$ cat src/rtl/ddr3_arb_pkg.sv
// ---------------------------------------------------------------------------
// ddr3_arb_pkg
// Shared definitions for the two-port DDR3 MIF arbiter.
//   CMD_WR / CMD_RD : MIF command codes the arbiter understands
//   BURST_W         : width of the burst count (app_burst_number)
//   arb_state_t     : transaction-level arbiter state
// ---------------------------------------------------------------------------
package ddr3_arb_pkg;

    localparam int         BURST_W = 6;
    localparam logic [2:0] CMD_WR  = 3'b000;
    localparam logic [2:0] CMD_RD  = 3'b001;

    typedef enum logic [1:0] {
        ST_IDLE  = 2'd0,
        ST_CMD   = 2'd1,
        ST_WDATA = 2'd2,
        ST_RDATA = 2'd3
    } arb_state_t;

endpackage

$ cat src/rtl/arb_priority_sel.sv
// ---------------------------------------------------------------------------
// arb_priority_sel
// Combinational winner select between the display (port 0) and render
// (port 1) requesters. Port 0 wins unless port 1 is also requesting and has
// been starved long enough.
//   req0, req1 : command-valid of each port
//   starve     : port 1 has waited through the allowed number of grants
//   win        : one-hot winner, 2'b00 when nobody requests
// ---------------------------------------------------------------------------
module arb_priority_sel (
    input  logic       req0,
    input  logic       req1,
    input  logic       starve,
    output logic [1:0] win
);

    // Fixed priority with a starvation override for port 1.
    always_comb begin
        win = 2'b00;
        if (req0 && !(req1 && starve)) begin
            win = 2'b01;
        end else if (req1) begin
            win = 2'b10;
        end else begin
            win = 2'b00;
        end
    end

endmodule

$ cat src/rtl/ddr3_port_arbiter.sv
// ---------------------------------------------------------------------------
// ddr3_port_arbiter
// Shares one DDR3 MIF user interface between port 0 (display reads, priority)
// and port 1 (render writes). Whole transactions are serialised: one command,
// then all of its data beats. Nothing is granted before calibration.
//   hclk, hresetn          : MIF user clock, async active-low reset
//   calib_done             : MIF init_calib_complete
//   pN_cmd/addr/bursts     : per-port command fields, pN_cmd_valid/ready
//   pN_wr_*                : per-port write beat channel (pass-through)
//   pN_rd_*                : per-port read beat channel (no backpressure)
//   mem_*                  : MIF-side command / write / read channels
//   grant                  : one-hot owner, 2'b00 when idle
//   err                    : sticky protocol error (cleared only by reset)
// ---------------------------------------------------------------------------
module ddr3_port_arbiter
    import ddr3_arb_pkg::*;
#(
    parameter int ADDR_W       = 28,
    parameter int DATA_W       = 128,
    parameter int STARVE_LIMIT = 4
) (
    input  logic                hclk,
    input  logic                hresetn,
    input  logic                calib_done,
    input  logic [2:0]          p0_cmd,
    input  logic [ADDR_W-1:0]   p0_addr,
    input  logic [BURST_W-1:0]  p0_bursts,
    input  logic                p0_cmd_valid,
    output logic                p0_cmd_ready,
    input  logic [DATA_W-1:0]   p0_wr_data,
    input  logic [DATA_W/8-1:0] p0_wr_strb,
    input  logic                p0_wr_valid,
    output logic                p0_wr_ready,
    output logic [DATA_W-1:0]   p0_rd_data,
    output logic                p0_rd_valid,
    output logic                p0_rd_last,
    input  logic [2:0]          p1_cmd,
    input  logic [ADDR_W-1:0]   p1_addr,
    input  logic [BURST_W-1:0]  p1_bursts,
    input  logic                p1_cmd_valid,
    output logic                p1_cmd_ready,
    input  logic [DATA_W-1:0]   p1_wr_data,
    input  logic [DATA_W/8-1:0] p1_wr_strb,
    input  logic                p1_wr_valid,
    output logic                p1_wr_ready,
    output logic [DATA_W-1:0]   p1_rd_data,
    output logic                p1_rd_valid,
    output logic                p1_rd_last,
    output logic [2:0]          mem_cmd,
    output logic                mem_cmd_valid,
    input  logic                mem_cmd_ready,
    output logic [ADDR_W-1:0]   mem_addr,
    output logic [BURST_W-1:0]  mem_bursts,
    output logic [DATA_W-1:0]   mem_wr_data,
    output logic [DATA_W/8-1:0] mem_wr_strb,
    output logic                mem_wr_valid,
    output logic                mem_wr_last,
    input  logic                mem_wr_ready,
    input  logic [DATA_W-1:0]   mem_rd_data,
    input  logic                mem_rd_valid,
    output logic [1:0]          grant,
    output logic                err
);

    localparam int CNT_W = $clog2(STARVE_LIMIT + 1);

    arb_state_t          state_r;
    logic [1:0]          grant_r;
    logic                err_r;
    logic [CNT_W-1:0]    starve_cnt_r;
    logic [BURST_W-1:0]  beat_cnt_r;
    logic [2:0]          cmd_r;
    logic [ADDR_W-1:0]   addr_r;
    logic [BURST_W-1:0]  bursts_r;
    logic                cmd_valid_r;

    logic [1:0]          win_s;
    logic                arb_en_s;
    logic                wr_act_s;
    logic                rd_act_s;
    logic                beat_last_s;
    logic                wr_fire_s;
    logic                rd_fire_s;

    arb_priority_sel u_sel (
        .req0   (p0_cmd_valid),
        .req1   (p1_cmd_valid),
        .starve (starve_cnt_r == CNT_W'(STARVE_LIMIT)),
        .win    (win_s)
    );

    // Data phases only pass traffic while calibration holds, so an abort
    // stops forwarding in the very cycle calib_done falls.
    assign arb_en_s    = (state_r == ST_IDLE)  && calib_done;
    assign wr_act_s    = (state_r == ST_WDATA) && calib_done;
    assign rd_act_s    = (state_r == ST_RDATA) && calib_done;
    assign beat_last_s = (beat_cnt_r == bursts_r);

    // The ready pulse coincides with the capture edge, forming a true handshake.
    assign p0_cmd_ready = arb_en_s && win_s[0];
    assign p1_cmd_ready = arb_en_s && win_s[1];

    assign grant         = grant_r;
    assign err           = err_r;
    assign mem_cmd       = cmd_r;
    assign mem_addr      = addr_r;
    assign mem_bursts    = bursts_r;
    assign mem_cmd_valid = cmd_valid_r;

    // Write channel pass-through from the current owner.
    always_comb begin
        if (wr_act_s) begin
            mem_wr_valid = grant_r[1] ? p1_wr_valid : p0_wr_valid;
            mem_wr_data  = grant_r[1] ? p1_wr_data  : p0_wr_data;
            mem_wr_strb  = grant_r[1] ? p1_wr_strb  : p0_wr_strb;
            p0_wr_ready  = grant_r[0] && mem_wr_ready;
            p1_wr_ready  = grant_r[1] && mem_wr_ready;
        end else begin
            mem_wr_valid = 1'b0;
            mem_wr_data  = {DATA_W{1'b0}};
            mem_wr_strb  = {(DATA_W/8){1'b0}};
            p0_wr_ready  = 1'b0;
            p1_wr_ready  = 1'b0;
        end
    end

    assign mem_wr_last = mem_wr_valid && beat_last_s;
    assign wr_fire_s   = mem_wr_valid && mem_wr_ready;

    // Read beats are routed with zero latency; the non-owner sees zeros.
    assign p0_rd_valid = rd_act_s && grant_r[0] && mem_rd_valid;
    assign p1_rd_valid = rd_act_s && grant_r[1] && mem_rd_valid;
    assign p0_rd_data  = p0_rd_valid ? mem_rd_data : {DATA_W{1'b0}};
    assign p1_rd_data  = p1_rd_valid ? mem_rd_data : {DATA_W{1'b0}};
    assign p0_rd_last  = p0_rd_valid && beat_last_s;
    assign p1_rd_last  = p1_rd_valid && beat_last_s;
    assign rd_fire_s   = rd_act_s && mem_rd_valid;

    // Transaction FSM: arbitration, command issue, beat counting and aborts.
    always_ff @(posedge hclk or negedge hresetn) begin
        if (!hresetn) begin
            state_r     <= ST_IDLE;
            grant_r     <= 2'b00;
            err_r       <= 1'b0;
            beat_cnt_r  <= {BURST_W{1'b0}};
            cmd_r       <= 3'b000;
            addr_r      <= {ADDR_W{1'b0}};
            bursts_r    <= {BURST_W{1'b0}};
            cmd_valid_r <= 1'b0;
        end else begin
            // Read data the arbiter did not ask for is dropped and flagged.
            if (mem_rd_valid && (state_r != ST_RDATA)) begin
                err_r <= 1'b1;
            end else begin
                err_r <= err_r;
            end
            case (state_r)
                ST_IDLE: begin
                    if (arb_en_s && (win_s != 2'b00)) begin
                        cmd_r       <= win_s[1] ? p1_cmd    : p0_cmd;
                        addr_r      <= win_s[1] ? p1_addr   : p0_addr;
                        bursts_r    <= win_s[1] ? p1_bursts : p0_bursts;
                        grant_r     <= win_s;
                        cmd_valid_r <= 1'b1;
                        state_r     <= ST_CMD;
                    end else begin
                        state_r <= ST_IDLE;
                    end
                end
                ST_CMD: begin
                    if (!calib_done) begin
                        cmd_valid_r <= 1'b0;
                        grant_r     <= 2'b00;
                        err_r       <= 1'b1;
                        state_r     <= ST_IDLE;
                    end else if (mem_cmd_ready) begin
                        cmd_valid_r <= 1'b0;
                        beat_cnt_r  <= {BURST_W{1'b0}};
                        case (cmd_r)
                            CMD_WR:  state_r <= ST_WDATA;
                            CMD_RD:  state_r <= ST_RDATA;
                            default: begin
                                err_r   <= 1'b1;
                                grant_r <= 2'b00;
                                state_r <= ST_IDLE;
                            end
                        endcase
                    end else begin
                        state_r <= ST_CMD;
                    end
                end
                ST_WDATA, ST_RDATA: begin
                    if (!calib_done) begin
                        grant_r <= 2'b00;
                        err_r   <= 1'b1;
                        state_r <= ST_IDLE;
                    end else if (wr_fire_s || rd_fire_s) begin
                        if (beat_last_s) begin
                            grant_r <= 2'b00;
                            state_r <= ST_IDLE;
                        end else begin
                            beat_cnt_r <= beat_cnt_r + 6'd1;
                        end
                    end else begin
                        state_r <= state_r;
                    end
                end
                default: begin
                    grant_r     <= 2'b00;
                    cmd_valid_r <= 1'b0;
                    state_r     <= ST_IDLE;
                end
            endcase
        end
    end

    // Count port-0 grants that port 1 sat through; any gap in its request resets it.
    always_ff @(posedge hclk or negedge hresetn) begin
        if (!hresetn) begin
            starve_cnt_r <= {CNT_W{1'b0}};
        end else if (!p1_cmd_valid) begin
            starve_cnt_r <= {CNT_W{1'b0}};
        end else if (p0_cmd_ready) begin
            starve_cnt_r <= starve_cnt_r + CNT_W'(1'b1);
        end else if (p1_cmd_ready) begin
            starve_cnt_r <= {CNT_W{1'b0}};
        end else begin
            starve_cnt_r <= starve_cnt_r;
        end
    end

endmodule

$ cat config.mk
export PLATFORM = asap7
export DESIGN_NAME = ddr3_port_arbiter
export DESIGN_NICKNAME = d
export VERILOG_FILES = /design/src/rtl/ddr3_arb_pkg.sv /design/src/rtl/arb_priority_sel.sv /design/src/rtl/ddr3_port_arbiter.sv
export SDC_FILE = /design/constraint.sdc
export NUM_CORES = 1
export LEC_CHECK = 0
export BUFFER_PORTS_ARGS = -buffer_cell BUFx4_ASAP7_75t_R
export CAP_MARGIN = 0
export CORE_AREA = 1 1 32 32.2
export CORNER = BC
export DETAILED_ROUTE_END_ITERATION = 8
export DIE_AREA = 0 0 33 33.2
export RECOVER_POWER = 25
export SYNTH_ARGS = -nofsm -noshare
export SYNTH_HDL_FRONTEND = slang
export SYNTH_SLANG_ARGS = --single-unit
$ cat constraint.sdc
# times in ps, capacitances in fF
create_clock -name hclk -period 418 [get_ports hclk]
set_input_delay 20.9 -clock hclk [delete_from_list [all_inputs] [get_ports hclk]]
set_output_delay 20.9 -clock hclk [all_outputs]
set_load 10 [all_outputs]
==> metrics.json, run 1 <==
{
  "global_route.usage.total_pct": 8.67,
  "hold_path_class": "in -> reg",
  "worst_setup_path_end_kind": "output port",
  "maxSlewViolCount": 0,
  "status": "finished, final reports clean",
  "rsz0062_at_grt": "no",
  "clock_tree_from_tritoncts": "built",
  "fill_cell_count": 4283,
  "placed_cells": 2333,
  "wl_m2_um": 2430,
  "worstReg2RegStart": "grant[1]",
  "worst_ep_required_time_ps": 397,
  "cts_htree_levels": 2,
  "clock-root-buffer": "BUFx8",
  "yosys_register_bits": 52,
  "post_cts_resize_count": 0,
  "floorplan.die.width_um": 33,
  "detailed_place_hpwl_um": 7410,
  "cp.arrival_ps": 336,
  "detail-route-antenna-nets": 0,
  "gr-total-overflow": 0,
  "worst_slack_ps": 61.4,
  "final_instance_count_excl_fillers": 2343,
  "minimum_hold_slack_ps": 2.02,
  "nets": 2554,
  "worstSetupPathType": "reg -> out",
  "yosys.area_share.xor_xnor_pct": 1.01,
  "yosys.cell_types.count": 35,
  "worst_hold_startpoint": "mem_cmd_ready",
  "io_pins": 951,
  "fin_setup_tns_ps": 0,
  "post_synth_fa_ha_maj_area_fraction_pct": 0,
  "routed_wire_length_um": 8350,
  "power-per-cell-area_mw_per_mm2": 10600,
  "first_global_vias": 13700,
  "synthesis.instances": 1125,
  "floorplan.rows": 115,
  "finalCriticalPeriod_ps": 357,
  "routed_length_per_instance_um": 3.56,
  "area.growth.synth_to_final_pct": 90.9,
  "die-area_sq_mm": 0.00110,
  "synth_simple_gate_area_share_pct": 49.0,
  "via_per_inst": 6.13,
  "finalWeightedCongestion": 0.616,
  "startpoint_type": "flop",
  "synth_comb_area_leader": "simple AND/OR/NAND/NOR gates",
  "ir_drop_mv": 3.32,
  "detail_route.drc_violations": 0,
  "path_clk_slew_ps": 15,
  "leakagePower_nw": 163,
  "number_of_optimization_iterations_in_the_first_detailed_route_pass": 4,
  "drv.max_cap_violation_count": 0,
  "synth_compound_area_share_pct": 22.4,
  "final-hold-violation-count": 0,
  "drive_above_1_share_pct": 77.5,
  "core_area_sq_um": 961,
  "grt_first_pass_wirelength_um": 10800,
  "clkSinkCount": 52,
  "fmax_ghz": 2.80,
  "slew_headroom_pct": 15.0,
  "timing.critical_path.fanout_max": 44,
  "grt_max_degree": 145,
  "height_of_the_die_um": 33.2,
  "dr_total_vias": 14400,
  "post_route_fraction_of_the_period_consumed_by_the_critical_path_pct": 85.3,
  "worst_pin_slew_ps": 272,
  "numCtsBuffers": 5,
  "clock_latency_ps": 39,
  "start_util_pct": 11.7,
  "netlist_area_sq_um": 112,
  "cts_max_path_buffers": 2,
  "synth-warning-count": 1,
  "drtIter0Drc": 221,
  "final-setup-viol-count": 0,
  "crit_start": "state_r[1]",
  "dr_wl_m4_um": 1630,
  "m3_wl_um": 3210,
  "insertedDiodeCount": 0,
  "utilization_pct": 22.3,
  "final.setup_skew_ps": 3.09,
  "placement.io_buffers": 950,
  "post_synth.cell_area_avg_sq_um": 0.100,
  "synth_seq_area_share_pct": 17.5,
  "placement.setup.worst_slack_ps": 133
}
## report_power, final
| group | internal (mW) | total (mW) | switching (mW) |
|---|---|---|---|
| sequential | 0.306 | 0.395 | 0.0884 |
| combinational | 0.762 | 1.75 | 0.987 |
| clock | 0.0610 | 0.129 | 0.0675 |
| total | 1.13 | 2.27 | 1.14 |
## state kept, by name (all words and copies together) (netlist names)
signal         cells
err                1
state_r            2
mem_addr          28
mem_bursts         6
beat_cnt_r         6
starve_cnt_r       3
grant              2
mem_cmd            3
mem_cmd_valid      1
## placed cells by master (no fill, tap or decap), drive strengths merged, types with 8 or more instances in the layout
master     netlist  layout
BUF             98     975
AND2           554     554
AO21           155     155
INV             89      91
DFFASRHQN       52      52
TIEHI            1      52
NAND2           42      42
OA211           41      41
AOI21           38      38
AND3            13      13
OAI21            8       8
## critical path, cell delays in order, from the launching register on
cell and delay [ps]:
DFFASRHQNx1 62, INVx1 21, AND3x1 78, BUFx6f 36
AND2x2 23, BUFx4 25
## layout make-up
cell class / count / area [sq um] / share of cell area, %
tap: 288 / 8.40 / 3.91
clock inverter: 2 / 0.190 / 0.0883
clock buffer: 6 / 0.948 / 0.441
inverter: 89 / 3.91 / 1.82
multi-input combinational: 885 / 81.4 / 37.9
tie: 52 / 2.27 / 1.06
timing repair buffer: 969 / 97.8 / 45.6
sequential: 52 / 19.7 / 9.18
## through the flow
step / area [sq um] / power [mW]
2_1_floorplan: 115 / 1.66
3_3_place_gp: 215 / 2.20
3_5_place_dp: 215 / 2.20
4_1_cts: 216 / 2.33
5_1_grt: 215 / 2.35
6_report: 215 / 2.27
## final timing paths
check / endpoint / slack (ps) / cells past startpoint
setup / recovery: mem_wr_data[80] / 61 / 5
setup reg to reg: beat_cnt_r[4] / 119 / 6
hold reg to reg: mem_addr[13] / 39 / 1
min in group asynchronous: mem_addr[21] / 22 / 2
hold / removal: state_r[1] / 2 / 2
max in group asynchronous: grant[1] / 355 / 2
## synth_stat cells, drive strengths merged
cell type  instances  share of area (%)
AND2             554                 43
AND3              13                1.1
AND4               2               0.18
AO21             155                 12
AO221              3               0.39
AO32               1               0.10
AO33               1               0.13
AOI21             38                3.9
AOI211             1               0.16
BUF               98                6.6
DFFASRHQN         52                 18
INV               89                3.5
NAND2             42                3.3
NAND3              2               0.29
NOR2               4               0.31
OA21               4               0.36
OA211             41                4.3
OAI21              8               0.83
OAI22              1               0.13
OR2                2               0.16
OR3                5               0.44
OR4                1              0.091
TIEHI              1              0.039
XNOR2              6               0.86
XOR2               1               0.16
## kinds of logic after synthesis
family          Yosys count
flops                    52
xor+xnor                  7
compound gates          253
buf+inv                 187
simple gates            625
other cells               1
## routing by layer
layer / up-vias / share of wire, % / track usage (%)
M5: 4 / 13 / 6.41
M2: 7041 / 29 / 15.1
M6: 2 / 0 / 0
M7: - / 0 / 0
M1: 5323 / - / -
M3: 1432 / 38 / 14.7
M4: 571 / 19 / 7.37
## repair_timing
action                    4_1_cts  5_1_grt
setup buffers                   0        0
hold buffers                    1        0
hold endpoints to repair        6        0
(Power assumes the default switching activity.)
==> run 2: changes to the inputs <==
--- a/config.mk
+++ b/config.mk
@@ -7,10 +7,10 @@
 export LEC_CHECK = 0
 export BUFFER_PORTS_ARGS = -buffer_cell BUFx4_ASAP7_75t_R
 export CAP_MARGIN = 0
-export CORE_AREA = 1 1 32 32.2
+export CORE_AREA = 0.5 0.5 32.4 32.6
 export CORNER = BC
 export DETAILED_ROUTE_END_ITERATION = 8
-export DIE_AREA = 0 0 33 33.2
+export DIE_AREA = 0 0 32.9 33.1
 export RECOVER_POWER = 25
 export SYNTH_ARGS = -nofsm -noshare
 export SYNTH_HDL_FRONTEND = slang
==> metrics.json, run 2 (synthesized netlist as in run 1, its figures left out) <==
{
  "routed_length_per_instance": {"value": 3.51, "unit": "um", "change": "was 3.56 um"},
  "numCtsBuffers": {"value": 5, "change": "unchanged"},
  "placement.setup.worst_slack": {"value": 114, "unit": "ps", "change": "was 133 ps"},
  "die-area": {"value": 0.00109, "unit": "sq mm", "change": "was 0.00110 sq mm"},
  "clock-root-buffer": {"value": "BUFx8", "change": "unchanged"},
  "post_cts.repair.setup_buffers": {"value": 0, "change": "unchanged"},
  "via_per_inst": {"value": 6.10, "change": "was 6.13"},
  "post_route_fraction_of_the_period_consumed_by_the_critical_path": {"value": 84.7, "unit": "%", "change": "was 85.3%"},
  "startpoint_type": {"value": "flop", "change": "unchanged"},
  "cts_htree_levels": {"value": 2, "change": "unchanged"},
  "slew_headroom": {"value": 30.3, "unit": "%", "change": "was 15.0%"},
  "final-hold-violation-count": {"value": 0, "change": "unchanged"},
  "cell_by_cell_trace_of_the_critical_path": {"value": "OR4x1, NOR2x2, BUFx6f, AND2x2, BUFx4", "change": "was INVx1, AND3x1, BUFx6f, AND2x2, BUFx4"},
  "clock_latency": {"value": 39, "unit": "ps", "change": "about the same"},
  "crit_path_max_delay_cell_type": {"value": "DFFASRHQNx1", "change": "was AND3x1"},
  "placed_cell_area": {"value": 215, "unit": "sq um", "change": "about the same"},
  "gr-total-overflow": {"value": 0, "change": "unchanged"},
  "critical_path.n_buffers_inverters": {"value": 2, "change": "was 3"},
  "finalCriticalPeriod": {"value": 354, "unit": "ps", "change": "was 357 ps"},
  "fmax": {"value": 2.82, "unit": "GHz", "change": "was 2.80 GHz"},
  "m3_wl": {"value": 3120, "unit": "um", "change": "was 3210 um"},
  "worst_ep_required_time": {"value": 397, "unit": "ps", "change": "about the same"},
  "post_cts_resize_count": {"value": 0, "change": "unchanged"},
  "area.growth.synth_to_final": {"value": 91.1, "unit": "%", "change": "was 90.9%"},
  "finalWeightedCongestion": {"value": 0.618, "change": "was 0.616"},
  "ctsHoldBuffers": {"value": 1, "change": "unchanged"},
  "wl_m2": {"value": 2670, "unit": "um", "change": "was 2430 um"},
  "detailed_place_hpwl": {"value": 7360, "unit": "um", "change": "was 7410 um"},
  "layout.cells.most_common_list": {"value": "BUFx4, AND2x2, AO21x1", "change": "unchanged"},
  "worst_slack": {"value": 63.9, "unit": "ps", "change": "was 61.4 ps"},
  "worst_pin_slew": {"value": 223, "unit": "ps", "change": "was 272 ps"},
  "drive_above_1_share": {"value": 77.6, "unit": "%", "change": "was 77.5%"},
  "core_area": {"value": 0.00102, "unit": "sq mm", "change": "was 961 sq um"},
  "power-per-cell-area": {"value": 10600, "unit": "mW/mm^2", "change": "about the same"},
  "worstSetupPathType": {"value": "reg -> out", "change": "unchanged"},
  "postLayoutCellArea": {"value": 215, "unit": "sq um", "change": "about the same"},
  "grt_max_degree": {"value": 104, "change": "was 145"},
  "dr_total_vias": {"value": 14300, "change": "was 14400"},
  "fin_setup_tns": {"value": 0, "unit": "ps", "change": "unchanged"},
  "hold_path_class": {"value": "in -> reg", "change": "unchanged"},
  "final.setup_skew": {"value": 2.39, "unit": "ps", "change": "was 3.09 ps"},
  "use_m4": {"value": 6.92, "unit": "%", "change": "was 7.37%"},
  "floorplan.die.width": {"value": 32.9, "unit": "um", "change": "was 33 um"},
  "critPathMaxStageDelay": {"value": 64, "unit": "ps", "change": "was 78 ps"},
  "start_util": {"value": 11.1, "unit": "%", "change": "was 11.7%"},
  "clkSinkCount": {"value": 52, "change": "unchanged"},
  "path_clk_slew": {"value": 15, "unit": "ps", "change": "about the same"},
  "io_pins": {"value": 951, "change": "unchanged"},
  "grt_use_m3": {"value": 14.3, "unit": "%", "change": "was 14.7%"},
  "largest_register_ff_count": {"value": 28, "change": "unchanged"},
  "routed_wire_length": {"value": 8250, "unit": "um", "change": "was 8350 um"},
  "gr-usage-m2": {"value": 16.4, "unit": "%", "change": "was 15.1%"},
  "dr_wl_m4": {"value": 1530, "unit": "um", "change": "was 1630 um"},
  "floorplan.rows": {"value": 118, "change": "was 115"},
  "global_route.peak_usage_layer": {"value": "M2", "change": "unchanged"},
  "maxSlewViolCount": {"value": 0, "change": "unchanged"},
  "drtIter0Drc": {"value": 199, "change": "was 221"},
  "detail-route-antenna-nets": {"value": 0, "change": "unchanged"},
  "leakagePower": {"value": 163, "unit": "nW", "change": "about the same"},
  "path_delay_family": {"value": "simple AND/OR/NAND/NOR gates", "change": "unchanged"},
  "detail_route.drc_violations": {"value": 0, "change": "unchanged"},
  "cts_max_path_buffers": {"value": 2, "change": "unchanged"},
  "ir_drop": {"value": 3.83, "unit": "mV", "change": "was 3.32 mV"},
  "grt_first_pass_wirelength": {"value": 10600, "unit": "um", "change": "was 10800 um"},
  "insertedDiodeCount": {"value": 0, "change": "unchanged"},
  "cp.arrival": {"value": 333, "unit": "ps", "change": "was 336 ps"},
  "worst_setup_path_end_kind": {"value": "output port", "change": "unchanged"},
  "leading_cell_type_in_the_layout_fill_and_taps_excluded": {"value": "BUFx4", "change": "unchanged"},
  "rsz0062_at_grt": {"value": "no", "change": "unchanged"},
  "timing.critical_path.fanout_max": {"value": 46, "change": "was 44"},
  "placement.io_buffers": {"value": 950, "change": "unchanged"},
  "status": {"value": "finished, final reports clean", "change": "unchanged"},
  "number_of_optimization_iterations_in_the_first_detailed_route_pass": {"value": 4, "change": "unchanged"},
  "nets": {"value": 2553, "change": "was 2554"},
  "first_global_vias": {"value": 13500, "change": "was 13700"},
  "height_of_the_die": {"value": 33.1, "unit": "um", "change": "was 33.2 um"},
  "global_route.usage.total": {"value": 8.63, "unit": "%", "change": "was 8.67%"},
  "drv.max_cap_violation_count": {"value": 0, "change": "unchanged"},
  "design_power_total": {"value": 2.27, "unit": "mW", "change": "about the same"},
  "final-setup-viol-count": {"value": 0, "change": "unchanged"},
  "clock_tree_from_tritoncts": {"value": "built", "change": "unchanged"}
}
## run 2: cell types whose count changed in the layout (fill, tap and decap cells not counted), sizes merged
cell	before	now
BUF	975	974
## run 2: final timing paths
path                                from  slack [ps]              end  cells after the start
max                           state_r[0]          64  p0_rd_data[109]                      5
min                        mem_cmd_ready           3       state_r[1]                      2
max reg2reg                     grant[1]         113    beat_cnt_r[4]                      6
min reg2reg                  mem_addr[2]          39      mem_addr[2]                      1
max in group asynchronous        hresetn         339     mem_addr[10]                      3
min in group asynchronous        hresetn          28     mem_addr[20]                      3
## run 2: metrics by stage
step,instances,hold slack (ps),utilization (%)
CTS,2349,0.370,21.3
detailed placement,2340,39.2,21.2
finish,2350,2.58,21.2
global route,2350,0.860,21.2
floorplan,1176,4.00,-
global placement,2340,39.0,21.2
## run 2: final cells by class
class                      count  area [sq um]
clock buffer                   6          1.05
clock inverter                 2         0.175
fill                        4589           800
inverter                      89          3.91
multi-input combinational    885          81.6
sequential                    52          19.7
tap                          296          8.63
tie                           52          2.27
timing repair buffer         968          97.5
## run 2: where the power goes
part	total (mW)	internal (mW)	leakage [nW]	switching, mW
clock	0.137	0.0684	1.04	0.0683
combinational	1.74	0.755	155	0.984
sequential	0.398	0.306	6.16	0.0919
total	2.27	1.13	163	1.14
## run 2: layer usage
metal | vias to the layer above | share of wire, %
M7 | - | 0.33
M6 | 4 | 0.22
M5 | 8 | 11
M4 | 558 | 19
M3 | 1421 | 38
M2 | 7034 | 32
M1 | 5321 | -
==> run 3: changes to the inputs <==
--- a/config.mk
+++ b/config.mk
@@ -5,12 +5,13 @@
 export SDC_FILE = /design/constraint.sdc
 export NUM_CORES = 1
 export LEC_CHECK = 0
+export ABC_AREA = 1
 export BUFFER_PORTS_ARGS = -buffer_cell BUFx4_ASAP7_75t_R
 export CAP_MARGIN = 0
-export CORE_AREA = 0.5 0.5 32.4 32.6
+export CORE_AREA = 0.5 0.5 32 32.2
 export CORNER = BC
 export DETAILED_ROUTE_END_ITERATION = 8
-export DIE_AREA = 0 0 32.9 33.1
+export DIE_AREA = 0 0 32.5 32.7
 export RECOVER_POWER = 25
 export SYNTH_ARGS = -nofsm -noshare
 export SYNTH_HDL_FRONTEND = slang
==> constraint.sdc (replaced) <==
# times in ps, capacitances in fF
create_clock -name hclk -period 360 [get_ports hclk]
set_input_delay 18 -clock hclk [delete_from_list [all_inputs] [get_ports hclk]]
set_output_delay 18 -clock hclk [all_outputs]
set_load 10 [all_outputs]
==> metrics.json, run 3 <==
{
  "synthesis.instances": {"value": 1146, "change": "was 1125"},
  "leading_cell_type_in_the_layout_fill_and_taps_excluded": {"value": "BUFx4", "change": "unchanged"},
  "via_per_inst": {"value": 6.04, "change": "was 6.10"},
  "post_synth.cell_area_avg": {"value": 0.0997, "unit": "sq um", "change": "was 0.100 sq um"},
  "placed_cells": {"value": 2369, "change": "was 2340"},
  "nets": {"value": 2585, "change": "was 2553"},
  "maxSlewViolCount": {"value": 0, "change": "unchanged"},
  "slew_headroom": {"value": 41.0, "unit": "%", "change": "was 30.3%"},
  "hold_path_class": {"value": "in -> reg", "change": "unchanged"},
  "worstReg2RegStart": {"value": "starve_cnt_r[0]", "change": "was grant[1]"},
  "yosys.cell_types.count": {"value": 32, "change": "was 35"},
  "drv.max_cap_violation_count": {"value": 0, "change": "unchanged"},
  "yosys.area.top_type": {"value": "AND2x2", "change": "unchanged"},
  "floorplan.rows": {"value": 117, "change": "was 118"},
  "worst_pin_slew": {"value": 189, "unit": "ps", "change": "was 223 ps"},
  "cts_max_path_buffers": {"value": 2, "change": "unchanged"},
  "startpoint_type": {"value": "flop", "change": "unchanged"},
  "p_comb_share": {"value": 81.2, "unit": "%", "change": "was 76.5%"},
  "cp.arrival": {"value": 316, "unit": "ps", "change": "was 333 ps"},
  "placed_cell_area": {"value": 217, "unit": "sq um", "change": "was 215 sq um"},
  "area.growth.synth_to_final": {"value": 90.0, "unit": "%", "change": "was 91.1%"},
  "netlist_area": {"value": 114, "unit": "sq um", "change": "was 112 sq um"},
  "drive_above_1_share": {"value": 79.1, "unit": "%", "change": "was 77.6%"},
  "routed_wire_length": {"value": 7910, "unit": "um", "change": "was 8250 um"},
  "io_pins": {"value": 951, "change": "unchanged"},
  "yosys.cell_count.top_type": {"value": "AND2x2", "change": "unchanged"},
  "ctsHoldBuffers": {"value": 2, "change": "was 1"},
  "detail-route-antenna-nets": {"value": 0, "change": "unchanged"},
  "clock_latency": {"value": 39, "unit": "ps", "change": "about the same"},
  "cell_by_cell_trace_of_the_critical_path": {"value": "INVx4, AND3x2, BUFx6f, AND2x2, BUFx4", "change": "was OR4x1, NOR2x2, BUFx6f, AND2x2, BUFx4"},
  "critPathMaxStageDelay": {"value": 72, "unit": "ps", "change": "was 64 ps"},
  "number_of_optimization_iterations_in_the_first_detailed_route_pass": {"value": 2, "change": "was 4"},
  "worst_slack": {"value": 26.4, "unit": "ps", "change": "was 63.9 ps"},
  "placement.io_buffers": {"value": 950, "change": "unchanged"},
  "fmax_ghz": 3.00,
  "grt_first_pass_wirelength": {"value": 10400, "unit": "um", "change": "was 10600 um"},
  "synth_seq_area_share": {"value": 17.2, "unit": "%", "change": "was 17.5%"},
  "fin_setup_tns": {"value": 0, "unit": "ps", "change": "unchanged"},
  "layout.cells.most_common_list": {"value": "BUFx4, AND2x2, AO21x1", "change": "unchanged"},
  "post_route_fraction_of_the_period_consumed_by_the_critical_path_pct": 92.7,
  "leakagePower": {"value": 165, "unit": "nW", "change": "was 163 nW"},
  "core_area": {"value": 993, "unit": "sq um", "change": "was 0.00102 sq mm"},
  "drtIter0Drc": {"value": 196, "change": "was 199"},
  "largest_register_ff_count": {"value": 28, "change": "unchanged"},
  "worstSetupPathType": {"value": "reg -> out", "change": "unchanged"},
  "timing.critical_path.fanout_max": {"value": 69, "change": "was 46"},
  "placement.setup.worst_slack": {"value": 77.2, "unit": "ps", "change": "was 114 ps"},
  "clkSinkCount": {"value": 52, "change": "unchanged"},
  "worst_hold_startpoint": {"value": "p1_cmd_valid", "change": "was mem_cmd_ready"},
  "detailed_place_hpwl": {"value": 7140, "unit": "um", "change": "was 7360 um"},
  "cts_htree_levels": {"value": 2, "change": "unchanged"},
  "finalCriticalPeriod_ps": 334,
  "yosys_register_bits": {"value": 52, "change": "unchanged"},
  "worst_ep_required_time": {"value": 342, "unit": "ps", "change": "was 397 ps"},
  "netSwitchingPower": {"value": 1.47, "unit": "mW", "change": "was 1.14 mW"},
  "first_global_vias": {"value": 13500, "change": "about the same"},
  "detail_route.drc_violations": {"value": 0, "change": "unchanged"},
  "die-area": {"value": 0.00106, "unit": "sq mm", "change": "was 0.00109 sq mm"},
  "rsz0062_at_grt": {"value": "no", "change": "unchanged"},
  "post_cts_resize_count": {"value": 0, "change": "unchanged"},
  "start_util": {"value": 11.5, "unit": "%", "change": "was 11.1%"},
  "worst_setup_path_end_kind": {"value": "output port", "change": "unchanged"},
  "crit_path_max_delay_cell_type": {"value": "DFFASRHQNx1", "change": "unchanged"},
  "final_instance_count_excl_fillers": {"value": 2379, "change": "was 2350"},
  "power_frac_seq": {"value": 13.1, "unit": "%", "change": "was 17.5%"},
  "final.setup_skew": {"value": 3.39, "unit": "ps", "change": "was 2.39 ps"},
  "status": {"value": "finished, final reports clean", "change": "unchanged"},
  "path_clk_slew": {"value": 16, "unit": "ps", "change": "was 15 ps"},
  "insertedDiodeCount": {"value": 0, "change": "unchanged"},
  "finalWeightedCongestion": {"value": 0.627, "change": "was 0.618"},
  "floorplan.die.width": {"value": 32.5, "unit": "um", "change": "was 32.9 um"},
  "pwr-share-clk": {"value": 5.6, "unit": "%", "change": "was 6.0%"},
  "global_route.usage.total": {"value": 8.55, "unit": "%", "change": "was 8.63%"},
  "gr-total-overflow": {"value": 0, "change": "unchanged"},
  "internal-power": {"value": 1.45, "unit": "mW", "change": "was 1.13 mW"},
  "async_flop_share": {"value": 100, "unit": "%", "change": "unchanged"},
  "synth_ff_type": {"value": "DFFASRHQNx1", "change": "unchanged"},
  "leading_cell_types_by_total_area_after_synthesis": {"value": "AND2x2, DFFASRHQNx1, AO21x1, BUFx2, INVx1", "change": "was AND2x2, DFFASRHQNx1, AO21x1, BUFx2, OA211x2"},
  "power-per-cell-area": {"value": 13500, "unit": "mW/mm^2", "change": "was 10600 mW/mm^2"},
  "ir_drop": {"value": 3.05, "unit": "mV", "change": "was 3.83 mV"},
  "yosys-top-cells-count": {"value": "AND2x2, AO21x1, BUFx2", "change": "unchanged"},
  "height_of_the_die": {"value": 32.7, "unit": "um", "change": "was 33.1 um"},
  "clock-root-buffer": {"value": "BUFx8", "change": "unchanged"},
  "clock_tree_from_tritoncts": {"value": "built", "change": "unchanged"},
  "crit_start": {"value": "state_r[1]", "change": "was state_r[0]"},
  "utilization": {"value": 21.9, "unit": "%", "change": "was 21.2%"},
  "critical_path.n_buffers_inverters": {"value": 3, "change": "was 2"},
  "final-setup-viol-count": {"value": 0, "change": "unchanged"},
  "postLayoutCellArea": {"value": 217, "unit": "sq um", "change": "was 215 sq um"},
  "path_delay_family": {"value": "buffers and inverters", "change": "was simple AND/OR/NAND/NOR gates"},
  "dr_total_vias": {"value": 14400, "change": "was 14300"},
  "synth-warning-count": {"value": 1, "change": "unchanged"},
  "numCtsBuffers": {"value": 5, "change": "unchanged"},
  "grt_max_degree": {"value": 78, "change": "was 104"},
  "synth_top_area_share": {"value": 47.8, "unit": "%", "change": "was 43.1%"},
  "swShare": {"value": 50.4, "unit": "%", "change": "was 50.3%"},
  "post_cts.repair.setup_buffers": {"value": 0, "change": "unchanged"},
  "final-hold-violation-count": {"value": 0, "change": "unchanged"},
  "routed_length_per_instance": {"value": 3.33, "unit": "um", "change": "was 3.51 um"}
}
==> run 3: changes by cell type in the layout (fill, tap and decap cells not counted), moves of 5 or more <==
cell / change
AND2x2: +71
AO21x1: +55
OA211x2: -41
AOI21x1: -34
INVx1: -25
NAND2x1: -25
AO21x2: +18
OAI21x1: +10
XOR2x2: +9
NOR2x1: +6
BUFx3: +5
XNOR2x2: -5
==> run 3: metrics by stage <==
step	hold WS, ps	power (mW)
2_1_floorplan	1.10	2.19
3_5_place_dp	39.4	2.83
3_3_place_gp	38.9	2.83
4_1_cts	3.38	3.00
5_1_grt	2.34	3.02
6_report	3.32	2.92
==> run 3: final timing paths <==
path | to | slack [ps] | cells past startpoint
worst max-delay path | mem_wr_data[25] | 26 | 5
worst min-delay path | starve_cnt_r[2] | 3 | 2
worst max register to register | mem_addr[19] | 36 | 6
worst min register to register | mem_cmd_valid | 47 | 2
max in group asynchronous | mem_addr[22] | 297 | 2
min in group asynchronous | mem_addr[7] | 23 | 2
==> run 3: power by group through the flow <==
stage / registers [mW] / clock network [mW] / logic, mW
final: 0.384 / 0.165 / 2.38
after CTS: 0.386 / 0.168 / 2.44
after global placement: 0.389 / 0 / 2.44
after detailed placement: 0.391 / 0 / 2.44
after floorplan: 0.370 / 0 / 1.82
after global routing: 0.391 / 0.174 / 2.46
==> run 3: metal layers <==
layer	share of wire [%]	routed length (um)	GRT usage, %
M7	0	0	0
M6	0.38	30	0.316
M5	13	1030	6.28
M4	17	1360	6.70
M3	35	2780	12.8
M2	34	2710	17.2
==> run 3: kinds of logic (layout without fill, tap and decap cells) <==
group	after synthesis	count (layout)	synth area share [%]
flip-flops	52	52	17.2
other	1	52	0.0383
AO/OA/AOI/OAI	256	256	20.6
AND/OR/NAND/NOR	665	665	51.4
buffers and inverters	162	1051	9.33
XOR/XNOR	10	10	1.40
==> run 3: final cells by class <==
class | instances | area [sq um]
multi-input combinational | 931 | 83.9
tap | 293 | 8.54
fill | 4509 | 776
clock inverter | 1 | 0.0729
clock buffer | 7 | 1.22
sequential | 52 | 19.7
inverter | 67 | 3.06
tie | 52 | 2.27
timing repair buffer | 976 | 98.4
